==> config.mk <==
export PLATFORM = ihp-sg13g2
export DESIGN_NAME = id_regfile_stage
export DESIGN_NICKNAME = d
export VERILOG_FILES = /design/src/rtl/id_regfile_stage_pkg.sv /design/src/rtl/id_regfile_stage_regfile_bypass.sv /design/src/rtl/id_regfile_stage.sv
export SDC_FILE = /design/constraint.sdc
export NUM_CORES = 1
export LEC_CHECK = 0
export ABC_AREA = 1
export BUFFER_PORTS_ARGS = -buffer_cell sg13g2_buf_2
export CAP_MARGIN = 30
export CORE_MARGIN = 20
export CORE_UTILIZATION = 60
export CTS_BUF_LIST = sg13g2_buf_16
export DETAILED_ROUTE_END_ITERATION = 8
export PLACE_DENSITY = 0.86
export SYNTH_ARGS = -nofsm -noshare
export SYNTH_HDL_FRONTEND = slang
export SYNTH_SLANG_ARGS = --single-unit
==> constraint.sdc <==
create_clock -name clk -period 1.7 [get_ports clk]
set_clock_uncertainty 0.05 [all_clocks]
set_input_delay 0.17 -clock clk [delete_from_list [all_inputs] [get_ports clk]]
set_output_delay 0.17 -clock clk [all_outputs]
set_load 0.05 [all_outputs]
==> src/rtl/id_regfile_stage_pkg.sv <==
// Shared types for the decode/register-file stage.
package id_regfile_stage_pkg;

    typedef enum logic {
        WB_IN   = 1'b0,
        WB_AORD = 1'b1
    } wb_sel_e;

endpackage

==> src/rtl/id_regfile_stage_regfile_bypass.sv <==
// Register array with one write port and two combinational read ports bypassed from the write port.
// Latency: writes land on the clock edge, reads are same-cycle. Backpressure: none, always accepts writes.
// Optional hard-wired zero register 0.
module regfile_bypass #(
    parameter int DW      = 8,
    parameter int NREG    = 4,
    parameter int AW      = $clog2(NREG),
    parameter int ZERO_R0 = 0
) (
    input  logic          clk,
    input  logic          rst,
    input  logic          we,
    input  logic [AW-1:0] waddr,
    input  logic [DW-1:0] wdata,
    input  logic [AW-1:0] raddr_a,
    input  logic [AW-1:0] raddr_b,
    output logic [DW-1:0] rdata_a,
    output logic [DW-1:0] rdata_b
);

    localparam bit ZR = (ZERO_R0 != 0);

    logic [DW-1:0] regs [NREG];
    logic          wr_en;

    assign wr_en = we && !(ZR && (waddr == '0));

    always_ff @(posedge clk or negedge rst) begin
        if (!rst) begin
            for (int i = 0; i < NREG; i++) begin
                regs[i] <= '0;
            end
        end else if (wr_en) begin
            regs[waddr] <= wdata;
        end
    end

    // Hard zero takes precedence over the bypass so r0 never sees write data.
    assign rdata_a = (ZR && (raddr_a == '0))        ? '0    :
                     (we && (waddr == raddr_a))     ? wdata : regs[raddr_a];
    assign rdata_b = (ZR && (raddr_b == '0))        ? '0    :
                     (we && (waddr == raddr_b))     ? wdata : regs[raddr_b];

endmodule

==> src/rtl/id_regfile_stage.sv <==
// Decode stage: register file read with write-back bypass, registered into the ID/EX stage.
// Latency: operands appear on ex_a/ex_b one cycle after acceptance.
// Backpressure: id_ready drops while ID/EX holds an instruction EX has not taken; flush kills it.
module id_regfile_stage
    import id_regfile_stage_pkg::*;
#(
    parameter int DW      = 8,
    parameter int NREG    = 4,
    parameter int AW      = $clog2(NREG),
    parameter int ZERO_R0 = 0
) (
    input  logic          clk,
    input  logic          rst,
    input  logic          id_valid,
    output logic          id_ready,
    input  logic [AW-1:0] ra_addr,
    input  logic [AW-1:0] rb_addr,
    input  logic [AW-1:0] rd_addr,
    input  logic          wb_we,
    input  logic [AW-1:0] wb_addr,
    input  logic          wb_sel,
    input  logic [DW-1:0] wb_in,
    input  logic [DW-1:0] wb_aord,
    input  logic          flush,
    output logic          ex_valid,
    input  logic          ex_ready,
    output logic [DW-1:0] ex_a,
    output logic [DW-1:0] ex_b,
    output logic [AW-1:0] ex_rd
);

    wb_sel_e       sel;
    logic [DW-1:0] wb_data;
    logic [DW-1:0] rd_a;
    logic [DW-1:0] rd_b;

    assign sel     = wb_sel_e'(wb_sel);
    assign wb_data = (sel == WB_AORD) ? wb_aord : wb_in;

    regfile_bypass #(
        .DW      (DW),
        .NREG    (NREG),
        .AW      (AW),
        .ZERO_R0 (ZERO_R0)
    ) u_rf (
        .clk     (clk),
        .rst     (rst),
        .we      (wb_we),
        .waddr   (wb_addr),
        .wdata   (wb_data),
        .raddr_a (ra_addr),
        .raddr_b (rb_addr),
        .rdata_a (rd_a),
        .rdata_b (rd_b)
    );

    assign id_ready = !ex_valid || ex_ready;

    // Flush only clears the valid bit; operand fields keep their last contents.
    always_ff @(posedge clk or negedge rst) begin
        if (!rst) begin
            ex_valid <= 1'b0;
            ex_a     <= '0;
            ex_b     <= '0;
            ex_rd    <= '0;
        end else if (flush) begin
            ex_valid <= 1'b0;
        end else if (id_valid && id_ready) begin
            ex_valid <= 1'b1;
            ex_a     <= rd_a;
            ex_b     <= rd_b;
            ex_rd    <= rd_addr;
        end else if (ex_valid && ex_ready) begin
            ex_valid <= 1'b0;
        end
    end

endmodule

==> metrics.yaml, run 1 <==
setup_path:
  max_stage_delay_ps: 230
  crit_family: "simple AND/OR/NAND/NOR gates"
  cp-start-kind: "flip-flop"
  cp_max_fo: 8
  crit_buf_inv: 3
  cp_data_arrival_time_ps: 1110
  critPathKind: "flip-flop to flip-flop"
  worstPathRequired_ps: 1690
  critPathSlowestCell: "nor3_2"
  endpoint_kind: "flip-flop"
  path_cells: "nor2b_1 -> nor3_2 -> buf_1 -> inv_4 -> buf_1 -> nand2_1 -> nand2_1"
timing:
  drv_fanout: 0
  finalSetupTns_ps: 0
  grt_setup_unrepaired: "false"
  finalCriticalPeriod_ps: 1119
  worst_pin_slew_ps: 360.7
  hold_ws_ps: 90.58
  slew_headroom_pct: 85.61
  hold_viol: 0
  fin_crit_sh_pct: 65.79
  max_freq_mhz: 894.0
  finalSetupViolations: 0
  slew_viol_final: 0
drt:
  first_pass_iters: 4
  antenna_left: 0
  drt_iter0_markers: 190
  wirelength_mm: 10.88
  drc_errors: 0
  drt-vias-per-instance: 6.060
  vias: 2818
  wl_per_cell_um: 23.40
global_routing:
  top_usage_layer: "Metal2"
  grt_antenna_before_repair: 0
  metal2_usage_pct: 22.93
  grt_max_degree: 9
  grt_overflow_total: 0
  metal3_usage_pct: 13.50
  grt_pass1_vias: 2832
  metal4_usage_pct: 0.1338
  grt_usage_pct: 8.834
  grt_pass1_wl_mm: 17.57
clocking:
  cts-resized-gates: 0
  cts_buffers: 9
  cts_tree: "done"
  clk_latency_ps: 160
  cts.sinks: 51
  cts_hold_buf: 0
  post-cts-setup-buffer-count: 0
  clkTransAtPathRegs_ps: 20
  cts-root-buf: "buf_16"
  htree_levels: 3
  cts.path.max_buffers: 2
cells_and_area:
  syn_to_final_growth_pct: 17.99
  fillers: 392
  final_util_pct: 73.42
  diodes: 0
  fin_nets: 493
  drive_above_1_share_pct: 15.48
yosys:
  synthCells: 377
  ys_types: 17
  netlist_area_um2: 5284
  ys_seq_area_share_pct: 47.29
  synth.area.top_cells: "dfrbpq_1, nand2_1, nand3_1"
  syn_nets: 408
  synth-simple-area-share_pct: 40.25
  synth_comb_area_leader: "simple AND/OR/NAND/NOR gates"
  yosysTopAreaCellShare_pct: 47.29
  synth_seq_cells: 51
  synth_compound_area_share_pct: 5.666
  syn_area_per_cell_um2: 14.01
  synth_xor_xnor_area_share_pct: 0.5495
  yosysWarnings: 1
  synthMuxAreaShare_pct: 0.6868
  yosys.area.top_type: "dfrbpq_1"
floorplanning:
  n_tap_cell: 0
  die_area_um2: 17910
  io_pins: 51
  core_area_um2: 8491
  die_h_um: 133.8
  rows: 24
  start_util_pct: 62.22
  die_w_um: 133.8
run:
  max_cap_violations: 0
pwr:
  power_leakage_nw: 182.7
  peakVddDrop_uv: 6031
  powerDensity_nw_per_um2: 600.5
placement:
  hpwl_mm: 8.608
  gp_congestion: 0.5550
  io_buffer_count: 50
outcome:
  outcome: "complete, no violations"
worst_hold_path:
  hold_path_class: "primary input to flip-flop"
[layout make-up]
type,count,area (µm²),area share [%]
flip-flops and latches,51,2498,40.08
multi-input cells,301,2491,39.96
inverters,10,70.76,1.135
repair buffers,89,738.5,11.85
clock buffers,9,408.2,6.548
clock inverters,5,27.22,0.4366
[cells by family after synthesis]
kind of cell | Yosys count
AND/OR/NAND/NOR | 264
flip-flops | 51
AO/OA/AOI/OAI | 33
buffers and inverters | 25
XOR/XNOR | 2
multiplexers | 2
[cell usage after synthesis]
| library cell | number |
|---|---|
| nor3_2 | 5 |
| dfrbpq_1 | 51 |
| inv_1 | 7 |
| buf_8 | 2 |
| nand2_2 | 2 |
| nor2_1 | 32 |
| xnor2_1 | 2 |
| mux2_1 | 2 |
| nand3_1 | 64 |
| nand2_1 | 142 |
| nor2b_1 | 17 |
| inv_4 | 3 |
| buf_16 | 2 |
| buf_2 | 3 |
| a21oi_1 | 33 |
| nor2b_2 | 2 |
| buf_1 | 8 |
[worst paths after layout]
path / end / startpoint / slack [ps] / cells past startpoint
max in group asynchronous: u_rf.regs[14] / rst / 870 / 3
min in group asynchronous: u_rf.regs[23] / rst / 190 / 1
min: ex_valid / flush / 90 / 2
max reg2reg: ex_b[1] / ex_valid / 580 / 7
max: ex_b[1] / ex_valid / 580 / 7
min reg2reg: ex_a[5] / ex_a[5] / 240 / 2
[routing by layer]
metal	part of all wire (%)	wire length [µm]
Metal5	0.37	40
Metal4	3.9	419
Metal3	44	4812
Metal2	52	5610
[sequential cells by signal, summed over array words and instances (netlist names)]
register / flops
ex_valid: 1
ex_a: 8
ex_rd: 2
ex_b: 8
u_rf.regs: 32
[metrics by stage]
| stage | total power (W) | setup WS, ps | instance area (µm²) | std cells |
|---|---|---|---|---|
| after floorplan | 0.002389 | 576.9 | 5284 | 377 |
| after global placement | 0.002579 | 519.9 | 5799 | 451 |
| after detailed placement | 0.002605 | 477.7 | 5799 | 451 |
| after CTS | 0.003751 | 590.0 | 6234 | 465 |
| after global routing | 0.003874 | 533.2 | 6234 | 465 |
| final | 0.003744 | 581.5 | 6234 | 465 |
[report_power, final]
part / switching, W / total, W / internal (W)
logic: 0.000407 / 0.000622 / 0.000216
registers: 0.000103 / 0.00198 / 0.00188
clock network: 0.000365 / 0.00114 / 0.000778
[cell usage in the layout, fill, tap and decap left out]
cell	n
buf_1	38
buf_16	9
nor2_1	32
inv_1	12
nand2_1	142
inv_4	3
nor2b_2	2
dfrbpq_1	51
xnor2_1	2
nand2_2	2
nor3_2	5
nor2b_1	17
buf_2	51
mux2_1	2
a21oi_1	33
nand3_1	64
Power figures use the tool's default switching activity.
==> inputs of run 2 (changes only) <==
CORE_UTILIZATION = 51   (was 60)
PLACE_DENSITY = 0.77   (was 0.86)
clock period = 0.9 ns   (was 1.7 ns; I/O delays follow)
==> run 2 against run 1 <==
  * Non-clock buffer count up 26
  * Sequential power is 89% higher
  * Sequential share of layout area down 2.8 points
  * Register-to-register slack got worse by 550 ps
  * Via count increased by 2.0%
  * Setup slack got worse by 550 ps
  * Largest cell class is now multi-input gates
==> metrics.yaml, run 2 (synthesis results as in run 1) <==
setup_path:
  cp_max_fo: 8  # unchanged
  critPathSlowestCell: "dfrbpq_2"  # was nor3_2
  worst_r2r_startpoint: "ex_valid"  # unchanged
  path_cells: "nor2b_2 -> nor3_2 -> buf_8 -> buf_1 -> mux2_1"  # was nor2b_1 -> nor3_2 -> buf_1 -> inv_4 -> buf_1 -> nand2_1 -> nand2_1
  critPathKind: "flip-flop to flip-flop"  # unchanged
  cp_data_arrival_time_ps: 870  # was 1110 ps
  worstPathRequired_ps: 900  # was 1690 ps
  endpoint_kind: "flip-flop"  # unchanged
  reg2reg_depth: 5  # was 7
  r2r_setup_slack_ps: 30  # was 580 ps
  cp-start-kind: "flip-flop"  # unchanged
  rr_endpoint: "ex_rd[1]"  # was ex_b[1]
  max_stage_delay_ps: 180  # was 230 ps
floorplanning:
  rows: 26  # was 24
  die_h_um: 141.8  # was 133.8 µm
  die_w_um: 141.8  # was 133.8 µm
  core_area_um2: 9954  # was 8491 µm²
  die_area_um2: 20100  # was 17910 µm²
  io_pins: 51  # unchanged
  n_tap_cell: 0  # unchanged
  start_util_pct: 53.08  # was 62.22%
cells_and_area:
  syn_to_final_growth_pct: 27.06  # was 17.99%
  regMostFlops: "u_rf.regs"  # unchanged
  drive_above_1_share_pct: 22.61  # was 15.48%
  final_common_cell: "nand2_1"  # unchanged
  fin_nets: 519  # was 493
  final_cell_mix: "nand2_1, buf_2, nand3_1"  # was nand2_1, nand3_1, dfrbpq_1, buf_2, buf_1
  final_area_um2: 6713  # was 6234 µm²
  largest_reg_flops: 32  # unchanged
  largest_registers: "u_rf.regs: 32 flops, ex_a: 8 flops, ex_b: 8 flops"  # unchanged
  finalNonFillerCells: 491  # was 465
  diodes: 0  # unchanged
placement:
  dp_slack_ps: -43.87  # was 477.7 ps
  io_buffer_count: 50  # unchanged
  gp_congestion: 0.5450  # was 0.5550
  hpwl_mm: 9.105  # was 8.608 mm
  dp_cells: 473  # was 451
  place_area_um2: 6214  # was 5799 µm²
worst_hold_path:
  min_from: "rd_addr[0]"  # was flush
  min_path_cells: 2  # unchanged
  hold_path_end: "ex_rd[0]"  # was ex_valid
  hold_path_class: "primary input to flip-flop"  # unchanged
clocking:
  clkTransAtPathRegs_ps: 20  # about the same
  clk_latency_ps: 160  # about the same
  htree_levels: 3  # unchanged
  cts-root-buf: "buf_16"  # unchanged
  cts.path.max_buffers: 2  # unchanged
  cts_tree: "done"  # unchanged
  cts_buffers: 9  # unchanged
  cts.sinks: 51  # unchanged
drt:
  wirelength_mm: 11.24  # was 10.88 mm
  wl_per_cell_um: 22.90  # was 23.40 µm
  antenna_left: 0  # unchanged
  drt_iter0_markers: 180  # was 190
  wl_metal2_mm: 5.842  # was 5.610 mm
  vias: 2875  # was 2818
  metal4_length_um: 454  # was 419 µm
  wl_metal3_mm: 4.947  # was 4.812 mm
  first_pass_iters: 4  # unchanged
  drt-vias-per-instance: 5.855  # was 6.060
  drc_errors: 0  # unchanged
timing:
  slew_headroom_pct: 90.91  # was 85.61%
  hold_viol: 0  # unchanged
  setup_slack_ps: 29.06  # was 581.5 ps
  drv_fanout: 0  # unchanged
  grt_setup_unrepaired: "true"  # was false
  worst_pin_slew_ps: 228.0  # was 360.7 ps
  slew_viol_final: 0  # unchanged
  finalSetupViolations: 0  # unchanged
  fin_crit_sh_pct: 96.77  # was 65.79%
  finalCriticalPeriod_ps: 870.9  # was 1119 ps
  max_freq_mhz: 1148  # was 894.0 MHz
global_routing:
  grt_max_degree: 9  # unchanged
  grt_overflow_total: 0  # unchanged
  grt_pass1_vias: 2793  # was 2832
  grt_antenna_before_repair: 0  # unchanged
  grt_usage_pct: 7.943  # was 8.834%
  grt_pass1_wl_mm: 17.83  # was 17.57 mm
pwr:
  power_leakage_nw: 255.0  # was 182.7 nW
  finalPower_w: 0.007145  # was 0.003744 W
  powerDensity_nw_per_um2: 1064  # was 600.5 nW/µm²
  peakVddDrop_uv: 13770  # was 6031 µV
run:
  max_cap_violations: 0  # unchanged
outcome:
  outcome: "complete, no violations"  # unchanged
-- run 2: cell count changes in the layout (fill, tap and decap cells not counted), moves of 3 or more --
cell and change:
buf_2 +18, buf_8 +12, buf_4 +4, nand2_2 +3, nand2_1 -3, buf_1 -9
-- run 2: cell type report --
| cell class | instances | area, µm² |
|---|---|---|
| fill | 481 | 3241 |
| sequential | 51 | 2500 |
| multi-input combinational | 301 | 2506 |
| clock inverter | 5 | 27.22 |
| clock buffer | 9 | 408.2 |
| timing repair buffer | 115 | 1194 |
| inverter | 10 | 78.02 |
-- run 2: critical path: cells and delay by family, from the launching register on --
family / cells / cell delay (ps)
simple gates: 2 / 170
buf+inv: 2 / 200
flops: 1 / 180
mux: 1 / 150
-- run 2: report_power, final --
part           switching [W]  internal [W]  total, W
combinational       0.000793      0.000492   0.00129
clock               0.000654       0.00147   0.00212
sequential          0.000192       0.00354   0.00374
total                0.00164       0.00551   0.00715
-- run 2: how the worst max path moves through the flow --
stage | startpoint | endpoint | slack [ps] | cells past startpoint
after floorplan | ex_valid | ex_a[0] | -160 | 5
final | ex_valid | ex_rd[1] | 30 | 5
after global placement | wb_sel | u_rf.regs[21] | -20 | 6
after CTS | ex_valid | ex_a[1] | 2 | 6
after global routing | ex_valid | ex_a[1] | -6 | 6
after detailed placement | wb_addr[0] | u_rf.regs[9] | -40 | 7
-- run 2: repair_timing --
action | in CTS | in global routing
hold buffers | 1 | 0
setup buffers | 1 | 2
endpoints found under the hold margin | 1 | 0
pin swaps | 0 | 3
setup endpoints to repair | 1 | 13
resized for setup | 0 | 4
-- run 2: metrics by stage --
stage          util [%]  hold slack [ps]  TNS [ps]
6_report          67.44            70.49         0
5_1_grt           67.44            63.68    -5.529
4_1_cts           67.04            51.94         0
3_5_place_dp      62.43            176.0    -403.9
3_3_place_gp      62.43            165.6    -130.2
2_1_floorplan         -            92.68     -2069
-- run 2: layer usage --
metal	up-vias	global-route usage [%]	share of wire (%)
Metal1	1499	-	-
Metal2	1291	20.55	52
Metal3	85	12.25	44
Metal4	0	0	4.0
Metal5	-	0	0
==> inputs of run 3 (changes only) <==
CORE_UTILIZATION = 57   (was 51)
PLACE_DENSITY = 0.82   (was 0.77)
clock period = 0.95 ns   (was 0.9 ns; I/O delays follow)
==> run 3 against run 2 <==
  * Hold slack got worse by 51 ps
  * Sequential cell count unchanged
  * Cell count down 1.2%
  * Power fell by 5.5%
  * Global-route usage increased by 1.1 points
  * Non-clock buffer count down 6
  * First-iteration DRC count down 5.0%
  * Core utilization rose by 7.2 points
  * Setup slack better by 32 ps
==> metrics.yaml, run 3 (synthesis results as in run 1) <==
drt:
  first_pass_iters: 4  # unchanged
  vias: 2944  # was 2875
  drt-vias-per-instance: 6.070  # was 5.855
  drc_errors: 0  # unchanged
  wl_per_cell_um: 24.27  # was 22.90 µm
  drt_iter0_markers: 171  # was 180
  antenna_left: 0  # unchanged
  wirelength_mm: 11.77  # was 11.24 mm
pwr:
  combPwrFrac_pct: 17.5  # was 18.0%
  power_switching_w: 0.001571  # was 0.001639 W
  clkPwrFrac_pct: 30.0  # was 29.7%
  powerDensity_nw_per_um2: 1038  # was 1064 nW/µm²
  p_int_w: 0.005180  # was 0.005506 W
  power_leakage_nw: 185.0  # was 255.0 nW
  p_sw_share_pct: 23.27  # was 22.94%
  peakVddDrop_uv: 14660  # was 13770 µV
  power.share.sequential_pct: 52.5  # was 52.3%
timing:
  grt_setup_unrepaired: "false"  # was true
  finalCriticalPeriod_ps: 888.5  # was 870.9 ps
  fin_crit_sh_pct: 93.52  # was 96.77%
  hold_viol: 0  # unchanged
  worst_pin_slew_ps: 232.8  # was 228.0 ps
  max_freq_mhz: 1126  # was 1148 MHz
  slew_headroom_pct: 90.71  # was 90.91%
  finalSetupViolations: 0  # unchanged
  slew_viol_final: 0  # unchanged
  setup_slack_ps: 61.53  # was 29.06 ps
  drv_fanout: 0  # unchanged
setup_path:
  cp-startpoint: "ex_valid"  # unchanged
  cp_max_fo: 8  # unchanged
  cpMostUsedCell: "buf_8"
  cp-start-kind: "flip-flop"  # unchanged
  worst_r2r_startpoint: "ex_valid"  # unchanged
  crit_buf_inv: 2  # unchanged
  cp_data_arrival_time_ps: 880  # was 870 ps
  endpoint_kind: "flip-flop"  # unchanged
  max_stage_delay_ps: 180  # about the same
  crit_family: "simple AND/OR/NAND/NOR gates"  # was buffers and inverters
  critPathSlowestCell: "dfrbpq_2"  # unchanged
  critPathKind: "flip-flop to flip-flop"  # unchanged
  worstPathRequired_ps: 940  # was 900 ps
  path_cells: "nor2b_2 -> nor3_2 -> buf_8 -> buf_8 -> nand3_1 -> nand2_1"  # was nor2b_2 -> nor3_2 -> buf_8 -> buf_1 -> mux2_1
floorplanning:
  die_area_um2: 18570  # was 20100 µm²
  n_tap_cell: 0  # unchanged
  start_util_pct: 60.67  # was 53.08%
  die_w_um: 136.3  # was 141.8 µm
  die_h_um: 136.3  # was 141.8 µm
  core_area_um2: 8709  # was 9954 µm²
  rows: 24  # was 26
  io_pins: 51  # unchanged
worst_hold_path:
  min_from: "flush"  # was rd_addr[0]
  hold_path_class: "primary input to flip-flop"  # unchanged
global_routing:
  grt_max_degree: 9  # unchanged
  grt_antenna_before_repair: 0  # unchanged
  grt_pass1_wl_mm: 18.54  # was 17.83 mm
  grt_usage_pct: 9.076  # was 7.943%
  grt_overflow_total: 0  # unchanged
  grt_pass1_vias: 2991  # was 2793
clocking:
  clk_latency_ps: 160  # about the same
  htree_levels: 3  # unchanged
  cts.path.max_buffers: 2  # unchanged
  cts.sinks: 51  # unchanged
  clkTransAtPathRegs_ps: 20  # about the same
  cts_buffers: 9  # unchanged
  cts_tree: "done"  # unchanged
  cts-root-buf: "buf_16"  # unchanged
placement:
  dp_slack_ps: -46.58  # was -43.87 ps
  gp_congestion: 0.5795  # was 0.5450
  io_buffer_count: 50  # unchanged
  hpwl_mm: 9.216  # was 9.105 mm
  dp_cells: 468  # was 473
cells_and_area:
  final_util_pct: 74.69  # was 67.44%
  fillers: 393  # was 481
  largest_reg_flops: 32  # unchanged
  regMostFlops: "u_rf.regs"  # unchanged
  drive_above_1_share_pct: 19.38  # was 22.61%
  syn_to_final_growth_pct: 23.11  # was 27.06%
  finalNonFillerCells: 485  # was 491
  diodes: 0  # unchanged
  final_cell_mix: "nand2_1, nand3_1, buf_2"  # was nand2_1, buf_2, nand3_1
  final_common_cell: "nand2_1"  # unchanged
  largest_registers: "u_rf.regs: 32 flops, ex_a: 8 flops, ex_b: 8 flops"  # unchanged
  fin_nets: 513  # was 519
run:
  max_cap_violations: 0  # unchanged
outcome:
  outcome: "complete, no violations"  # unchanged
==> run 3: cell count changes in the layout (fill, tap and decap cells not counted), moves of 2 or more <==
cell     change
buf_1        +9
buf_2        -5
buf_4        -2
buf_8        -7
nand2_1      +3
nand2_2      -3
==> run 3: worst paths after layout <==
kind	endpoint	slack [ps]	depth (start not counted)
min in group asynchronous	u_rf.regs[9]	100	1
max in group asynchronous	ex_b[1]	410	3
worst max register to register	ex_b[0]	60	6
worst max-delay path	ex_b[0]	60	6
worst min register to register	ex_a[2]	240	2
worst min-delay path	ex_valid	20	2
==> run 3: through the flow <==
step	hold WS, ps	instance area [µm²]	setup TNS [ps]	power (W)
detailed placement	180.4	6047	-109.0	0.004724
global route	16.72	6505	0	0.006993
global placement	177.6	6047	-13.96	0.004674
CTS	14.06	6483	0	0.006766
finish	19.31	6505	0	0.006751
floorplan	97.68	5289	-1261	0.004277
==> run 3: timing repair <==
| action | CTS | global route |
|---|---|---|
| setup buffers | 0 | 3 |
| setup endpoints to repair | 0 | 1 |
| hold buffers | 0 | 0 |
| gates resized for setup | 0 | 0 |
==> run 3: final cells by class <==
cell class / instances / area (µm²) / area share (%)
Sequential cell: 51 / 2500 / 38.44
Multi-Input combinational cell: 301 / 2495 / 38.35
Timing Repair Buffer: 109 / 1003 / 15.43
Clock buffer: 9 / 408.2 / 6.276
Inverter: 10 / 70.76 / 1.088
Clock inverter: 5 / 27.22 / 0.4184
==> run 3: layer usage <==
metal | wire, µm | track usage, %
Metal2 | 5684 | 22.00
Metal3 | 5288 | 14.88
Metal4 | 772 | 0.2834
Metal5 | 26 | 0
==> run 3: worst reg2reg max path, stage delays in order, from the launching register on <==
cell      delay [ps]
dfrbpq_2         180
nor2b_2           90
nor3_2            90
buf_8            110
buf_8             80
nand3_1          120
nand2_1           60
==> run 3: power groups by stage <==
stage / Sequential [W] / Clock, W / Combinational (W)
finish: 0.00354 / 0.00203 / 0.00118
global route: 0.00357 / 0.00213 / 0.00129
CTS: 0.00354 / 0.00204 / 0.00118
detailed placement: 0.00356 / 0 / 0.00117
global placement: 0.00354 / 0 / 0.00113
floorplan: 0.00376 / 0 / 0.000519
